===== config.mk =====
export PLATFORM = asap7
export DESIGN_NAME = sram_elem_rmw
export DESIGN_NICKNAME = d
export VERILOG_FILES = /design/src/rtl/sram_elem_rmw.sv
export SDC_FILE = /design/constraint.sdc
export NUM_CORES = 1
export LEC_CHECK = 0
export BUFFER_PORTS_ARGS = -buffer_cell BUFx2_ASAP7_75t_R
export CAP_MARGIN = 0
export CORE_MARGIN = 2
export CORE_UTILIZATION = 55
export CORNER = TC
export CTS_BUF_LIST = BUFx8_ASAP7_75t_R
export DETAILED_ROUTE_END_ITERATION = 8
export PLACE_DENSITY = 0.89
export SLEW_MARGIN = 30
export SYNTH_ARGS = -nofsm -noshare
export SYNTH_HDL_FRONTEND = slang
export SYNTH_SLANG_ARGS = --single-unit

===== constraint.sdc =====
# times in ps, capacitances in fF
create_clock -name clk -period 510 [get_ports clk]
set_input_delay 0 -clock clk [delete_from_list [all_inputs] [get_ports clk]]
set_output_delay 0 -clock clk [all_outputs]
set_load 2 [all_outputs]

===== src/rtl/sram_elem_rmw.sv =====
// Element-granular read-modify-write front end for one port of a dual-port SRAM.
// Sequences each request through a read cycle and, for writes, a merged write-back.
module sram_elem_rmw #(
    parameter int WIDTH      = 32,
    parameter int ELEM_WIDTH = 8,
    parameter int LG_ELEMS   = 2,
    parameter int LG_DEPTH   = 6
) (
    input  logic                  clk,
    input  logic                  reset_n,
    input  logic                  req_valid,
    output logic                  req_ready,
    input  logic                  req_write,
    input  logic                  req_acc,
    input  logic [LG_DEPTH-1:0]   req_addr,
    input  logic [LG_ELEMS-1:0]   req_elem,
    input  logic [ELEM_WIDTH-1:0] req_data,
    output logic                  resp_valid,
    output logic [WIDTH-1:0]      resp_data,
    output logic [LG_DEPTH-1:0]   sram_addr,
    output logic [WIDTH-1:0]      sram_din,
    output logic                  sram_we,
    input  logic [WIDTH-1:0]      sram_dout
);

    localparam int ELEMS = WIDTH / ELEM_WIDTH;

    typedef enum logic [1:0] {
        IDLE = 2'd0,
        RD   = 2'd1,
        MOD  = 2'd2
    } state_t;

    state_t                state, next_state;
    logic                  write_q;
    logic                  acc_q;
    logic [LG_DEPTH-1:0]   addr_q;
    logic [LG_ELEMS-1:0]   elem_q;
    logic [ELEM_WIDTH-1:0] data_q;
    logic [WIDTH-1:0]      merged;

    // NOTE: sequential state uses non-blocking assignments so every register
    // samples the pre-edge values, independent of block ordering.
    always_ff @(posedge clk or negedge reset_n) begin
        if (!reset_n) begin
            state   <= IDLE;
            write_q <= 1'b0;
            acc_q   <= 1'b0;
            addr_q  <= '0;
            elem_q  <= '0;
            data_q  <= '0;
        end else begin
            state <= next_state;
            if (req_valid && req_ready) begin
                write_q <= req_write;
                acc_q   <= req_acc;
                addr_q  <= req_addr;
                elem_q  <= req_elem;
                data_q  <= req_data;
            end
        end
    end

    // Replace only the selected element; accumulate wraps modulo 2^ELEM_WIDTH.
    always_comb begin
        merged = sram_dout;
        for (int i = 0; i < ELEMS; i++) begin
            if (elem_q == LG_ELEMS'(i)) begin
                if (acc_q)
                    merged[i*ELEM_WIDTH +: ELEM_WIDTH] =
                        sram_dout[i*ELEM_WIDTH +: ELEM_WIDTH] + data_q;
                else
                    merged[i*ELEM_WIDTH +: ELEM_WIDTH] = data_q;
            end
        end
    end

    // NOTE: every output gets a default before the case so no path leaves a
    // signal unassigned, which would otherwise infer a latch.
    always_comb begin
        next_state = state;
        req_ready  = 1'b0;
        sram_we    = 1'b0;
        resp_valid = 1'b0;
        sram_din   = '0;
        resp_data  = '0;
        sram_addr  = addr_q;
        case (state)
            IDLE: begin
                req_ready = 1'b1;
                if (req_valid)
                    next_state = RD;
            end
            RD: begin
                next_state = MOD;
            end
            MOD: begin
                next_state = IDLE;
                if (write_q) begin
                    sram_we  = 1'b1;
                    sram_din = merged;
                end else begin
                    resp_valid = 1'b1;
                    resp_data  = sram_dout;
                end
            end
            default: begin
                next_state = IDLE;
            end
        endcase
    end

endmodule


==> impl_metrics.toml, run 1 <==
[outcome]
run_status = "finished clean"

[timing]
fin_tns_setup_ps = 0
relSlewSlack_pct = 42.5
maxSlewViolCount = 0
hold-worst-slack_ps = 8.35
layout_setup_ws_ps = 23.2
rsz0062_at_grt = "false"
transition_time_at_the_pin_with_the_least_slew_margin_ps = 184
setup-violations-final = 0
worst_skew_ps = 2.09
layout_min_cycle_time_ps = 487
fmaxAchievable_mhz = 2050
hold_violations = 0
period_share_pct = 95.5

[worst_setup_path]
cp_max_fo = 8
critical_path_class = "reg2out"
regToRegStartpoint = "state[1]"
cp-start-kind = "flop"
worstPathArrival_ps = 487
ff2ff_setup_slack_ps = 226
cp-end-kind = "output port"
r2r.worst_path.cells = 4
critPathLaunch = "data_q[0]"
critPathRequiredTime_ps = 510

[finish]
antennaDiodeCount = 0
fin_nets = 735
final_layout_size_suffix_gt1_share_pct = 47.3
nFillCells = 493
final_standard_cell_count_with_taps_included_and_fillers_excluded = 749
syn2layout_area_growth_pct = 23.4

[place]
detailedPlace.worstSlack_ps = 76.9
numPlacedInstances = 704
hpwlAfterDp_microns = 1180
gp_routability_congestion = 0.578
place.port_buffers = 125

[min_path]
timing.hold.worst.start = "req_valid"
hold_path_depth = 2
worst_hold_path_type = "in2reg"

[cts]
clk_pin_slew_worst_paths_ps = 16
numCtsBuffers = 3
clk-insertion-delay-late_ps = 45
clock_tree.buffer_depth = 2
cts_root_buffer = "BUFx8_ASAP7_75t_R"
tritoncts_clock_tree = "done"
cts.sinks = 20
post_cts.repair.setup_buffers = 0
htree_levels = 1

[floorplan]
coreArea_sq_um = 96.1
die_x_microns = 14.0
num_io_pins = 126
die-area_sq_um = 195
die-height_microns = 14.0
placement_rows = 36
start_util_pct = 56.7

[grt]
overflow_after_grt = 0
global_route_wire_length_before_repair_microns = 2390
first_global_vias = 4823
grt_max_degree = 34
grt_usage_pct = 8.97

[synthesis]
synth_area_leader_cell = "DFFASRHQNx1_ASAP7_75t_R"
leading_register_cell_type_out_of_synthesis = "DFFASRHQNx1_ASAP7_75t_R"
ys_warn_count = 1
syn_avg_cell_area_sq_um = 0.104
syn-instance-count = 526
synth_top_cells_by_count = "AND2x2_ASAP7_75t_R (66), AO21x1_ASAP7_75t_R (62), INVx1_ASAP7_75t_R (58)"
synth_seq_area_share_pct = 13.9
ys_async_sr_fraction_pct = 100
ys_seq_elements = 20
post-synth-top-area-fraction_pct = 13.9
synth_most_common_cell = "AND2x2_ASAP7_75t_R"
netlist_top_cells_area = "DFFASRHQNx1_ASAP7_75t_R (14%), AND2x2_ASAP7_75t_R (11%), AO21x1_ASAP7_75t_R (10%)"
synth_area_sq_um = 54.5
ys_types = 32

[pwr]
irDropWorstVdd_mv = 1.81
p_leak_nw = 57.0
pwr_density_cell_nw_per_um2 = 6090

[flow_run]
max_cap_violations = 0

[detailed_routing]
route.detailed.drc = 0
drt_first_iter_violations = 137
via_per_inst = 7.16
routed_wl_microns = 1500
drt.antenna.violating_nets = 0
num_vias = 5363
routed_wire_length_per_instance_microns = 2.01
first_pass_iters = 4
==> flip-flops by register name, indices dropped and copies added, names as in the netlist <==
| name | flops |
|---|---|
| write_q | 1 |
| sram_addr | 6 |
| acc_q | 1 |
| elem_q | 2 |
| state | 2 |
| data_q | 8 |
==> path summary, 6_finish.rpt <==
kind,to
worst max-delay path,sram_din[6]
worst min-delay path,state[0]
worst max register to register,data_q[2]
worst min register to register,sram_addr[2]
max in group asynchronous,state[1]
min in group asynchronous,sram_addr[3]
==> cell families after synthesis <==
family          after synthesis  synth area share [%]
simple gates                208                  34.9
compound gates              156                  30.1
buf+inv                     106                  11.6
fa+ha+maj                    27                  7.04
flops                        20                  13.9
xor+xnor                      8                  2.41
other cells                   1                0.0803
==> power by group <==
part           leakage [nW]  internal (mW)  switching (mW)
registers              3.40         0.0540          0.0267
clock network         0.793         0.0208          0.0154
logic                  52.8          0.136           0.157
==> layout by cell type (no fill, tap or decap), types with 5 or more instances in the layout <==
| cell type | instances |
|---|---|
| OA21x2_ASAP7_75t_R | 23 |
| OA211x2_ASAP7_75t_R | 13 |
| NAND2x1_ASAP7_75t_R | 40 |
| INVx1_ASAP7_75t_R | 58 |
| TIEHIx1_ASAP7_75t_R | 20 |
| BUFx2_ASAP7_75t_R | 164 |
| NOR2x1_ASAP7_75t_R | 20 |
| AND2x2_ASAP7_75t_R | 66 |
| OR4x1_ASAP7_75t_R | 14 |
| AO21x1_ASAP7_75t_R | 62 |
| XNOR2x2_ASAP7_75t_R | 6 |
| OR3x1_ASAP7_75t_R | 24 |
| AO32x1_ASAP7_75t_R | 19 |
| OAI21x1_ASAP7_75t_R | 14 |
| BUFx3_ASAP7_75t_R | 5 |
| AND3x1_ASAP7_75t_R | 29 |
| NOR3x1_ASAP7_75t_R | 5 |
| INVx2_ASAP7_75t_R | 5 |
| MAJx2_ASAP7_75t_R | 23 |
| AOI21x1_ASAP7_75t_R | 16 |
| DFFASRHQNx1_ASAP7_75t_R | 20 |
==> per-layer routing <==
layer / up-vias / GRT usage [%] / wire, microns
M1: 2084 / - / -
M2: 2783 / 19.1 / 505
M7: - / 0.296 / 6
M4: 68 / 3.23 / 198
M6: 2 / 0 / 0
M3: 424 / 18.6 / 730
M5: 2 / 2.21 / 63
==> worst max-delay path, cell delays in order (launching register included) <==
cell	delay [ps]
DFFASRHQNx1_ASAP7_75t_R	82
INVx1_ASAP7_75t_R	43
AND2x2_ASAP7_75t_R	30
FAx1_ASAP7_75t_R	39
MAJx2_ASAP7_75t_R	45
MAJx2_ASAP7_75t_R	38
MAJx2_ASAP7_75t_R	33
MAJx2_ASAP7_75t_R	31
OA211x2_ASAP7_75t_R	38
OR4x1_ASAP7_75t_R	37
BUFx2_ASAP7_75t_R	23
==> per-stage QoR <==
stage | power (mW) | util, % | instance area, sq um
6_report | 0.409 | 70.0 | 67.2
5_1_grt | 0.426 | 70.0 | 67.2
4_1_cts | 0.406 | 69.7 | 66.9
3_5_place_dp | 0.365 | 66.1 | 63.5
3_3_place_gp | 0.359 | 66.1 | 63.5
2_1_floorplan | 0.327 | - | 55.3
==> final cells by class <==
type,instances,area [sq um],share of cell area [%]
repair buffers,171,12.7,18.9
tie cells,20,0.875,1.30
flip-flops and latches,20,7.58,11.3
clock buffers,3,0.525,0.781
inverters,63,2.83,4.21
clock inverters,1,0.0729,0.108
well taps,72,2.10,3.12
multi-input cells,399,40.5,60.3
==> repair_timing <==
action | CTS | global route
endpoints found under the hold margin | 38 | 0
resized for setup | 0 | 0
hold buffers | 39 | 0
(Power assumes the default switching activity.)
==> inputs of run 2 (changes only) <==
Settings changed: REMOVE_ABC_BUFFERS set to 1.
==> run 2 against run 1 <==
Non-clock buffer count rose by 1. Combinational power about the same. Largest cell class unchanged. Cell count increased by 0.13%. Fmax decreased by 0.78%. Core utilization rose by 0.20 points.
==> impl_metrics.toml, run 2 (synthesized netlist as in run 1, its figures left out) <==
[grt]
grt_max_degree = 38
grt_usage_pct = 9.11
global_route_wire_length_before_repair_microns = 2400
overflow_after_grt = 0
first_global_vias = 5041

[timing]
rsz0062_at_grt = "false"
fin_tns_setup_ps = 0
relSlewSlack_pct = 47.4
transition_time_at_the_pin_with_the_least_slew_margin_ps = 168
layout_min_cycle_time_ps = 491
fmaxAchievable_mhz = 2040
layout_setup_ws_ps = 19.4
period_share_pct = 96.2
setup-violations-final = 0
worst_skew_ps = 1.56
maxSlewViolCount = 0
hold_violations = 0

[floorplan]
die_x_microns = 14.0
die-area_sq_um = 195
start_util_pct = 56.7
num_io_pins = 126
placement_rows = 36
coreArea_sq_um = 96.1
die-height_microns = 14.0

[detailed_routing]
wl_m3_microns = 783
routedLengthm2_microns = 475
m4WireLength_microns = 184
routed_wl_microns = 1530
num_vias = 5402
drt_first_iter_violations = 82
first_pass_iters = 4
route.detailed.drc = 0
drt.antenna.violating_nets = 0
via_per_inst = 7.20
routed_wire_length_per_instance_microns = 2.04

[worst_setup_path]
cp-start-kind = "flop"
cp_max_fo = 8
critical_path_class = "reg2out"
critPathRequiredTime_ps = 510
worstPathArrival_ps = 491
cp-end-kind = "output port"

[min_path]
worst_hold_path_type = "in2reg"

[pwr]
p_leak_nw = 57.3
irDropWorstVdd_mv = 1.87
pwr_density_cell_nw_per_um2 = 6180

[flow_run]
max_cap_violations = 0

[cts]
clock_tree.buffer_depth = 2
cts.sinks = 20
clk_pin_slew_worst_paths_ps = 15
cts_root_buffer = "BUFx8_ASAP7_75t_R"
tritoncts_clock_tree = "done"
htree_levels = 1
numCtsBuffers = 3
clk-insertion-delay-late_ps = 45

[finish]
fin_nets = 736
syn2layout_area_growth_pct = 23.7
antennaDiodeCount = 0
final_standard_cell_count_with_taps_included_and_fillers_excluded = 750
layout.cells.most_common = "BUFx2_ASAP7_75t_R"
final_layout_size_suffix_gt1_share_pct = 47.3
registers.top_by_ff_count = "data_q"
largest_reg_flops = 8
most-common-layout-cells = "BUFx2_ASAP7_75t_R (164), AND2x2_ASAP7_75t_R (66), AO21x1_ASAP7_75t_R (62), INVx1_ASAP7_75t_R (58), NAND2x1_ASAP7_75t_R (40)"
finish.instance_area_sq_um = 67.4

[place]
numPlacedInstances = 705
hpwlAfterDp_microns = 1180
detailedPlace.worstSlack_ps = 74.4
post_dp_cell_area_sq_um = 63.6
gp_routability_congestion = 0.554
place.port_buffers = 125

[outcome]
run_status = "finished clean"
## run 2: cell count changes in the layout (fill, tap and decap cells not counted)
cell	change
BUFx3_ASAP7_75t_R	+1
BUFx8_ASAP7_75t_R	+1
INVx3_ASAP7_75t_R	-1
## run 2: area by class of cell
type / instances / area (sq um)
sequential: 20 / 7.58
fill: 500 / 28.7
multi-input combinational: 399 / 40.5
clock buffer: 4 / 0.700
tap: 72 / 2.10
tie: 20 / 0.875
timing repair buffer: 172 / 12.8
inverter: 63 / 2.83
## run 2: through the flow
step	hold WS [ps]	power (mW)	util [%]
2_1_floorplan	-21.2	0.306	-
3_3_place_gp	14.2	0.359	66.2
3_5_place_dp	14.7	0.366	66.2
4_1_cts	9.47	0.412	69.9
5_1_grt	9.07	0.433	70.2
6_report	9.56	0.417	70.2
## run 2: where the power goes
group	internal, mW	leakage, nW	switching (mW)	total, mW
registers	0.0540	3.40	0.0255	0.0795
clock network	0.0266	0.955	0.0146	0.0411
logic	0.137	52.9	0.159	0.296
total	0.217	57.3	0.200	0.417
## run 2: worst max-delay path, stage by stage, from the launching register on
cell and delay [ps]:
DFFASRHQNx1_ASAP7_75t_R 84, INVx1_ASAP7_75t_R 46, AND2x2_ASAP7_75t_R 31, FAx1_ASAP7_75t_R 40
MAJx2_ASAP7_75t_R 44, MAJx2_ASAP7_75t_R 37, MAJx2_ASAP7_75t_R 33, MAJx2_ASAP7_75t_R 30
OA211x2_ASAP7_75t_R 38, OR4x1_ASAP7_75t_R 36, BUFx2_ASAP7_75t_R 23
## run 2: what timing repair did
action	in CTS	in global routing
hold buffers	39	0
setup buffers	0	0
resized for setup	0	0
endpoints found under the hold margin	38	0
## run 2: per-layer routing
layer  vias up  GRT usage [%]  share of wire [%]
M1        2084              -                  -
M2        2811           17.2                 31
M3         420           20.7                 51
M4          87           3.05                 12
M5           0           2.79                5.7
M6           0              0                  0
M7           -              0                  0
## run 2: worst paths after layout
kind                       slack, ps  depth (start not counted)            to         start
max                               19                         10  sram_din[22]     data_q[0]
min                               10                          4     elem_q[0]   req_elem[0]
max reg2reg                      279                          4     data_q[2]      state[1]
min reg2reg                       79                          2  sram_addr[1]  sram_addr[1]
max in group asynchronous        475                          4  sram_addr[2]       reset_n
min in group asynchronous         13                          4  sram_addr[1]       reset_n
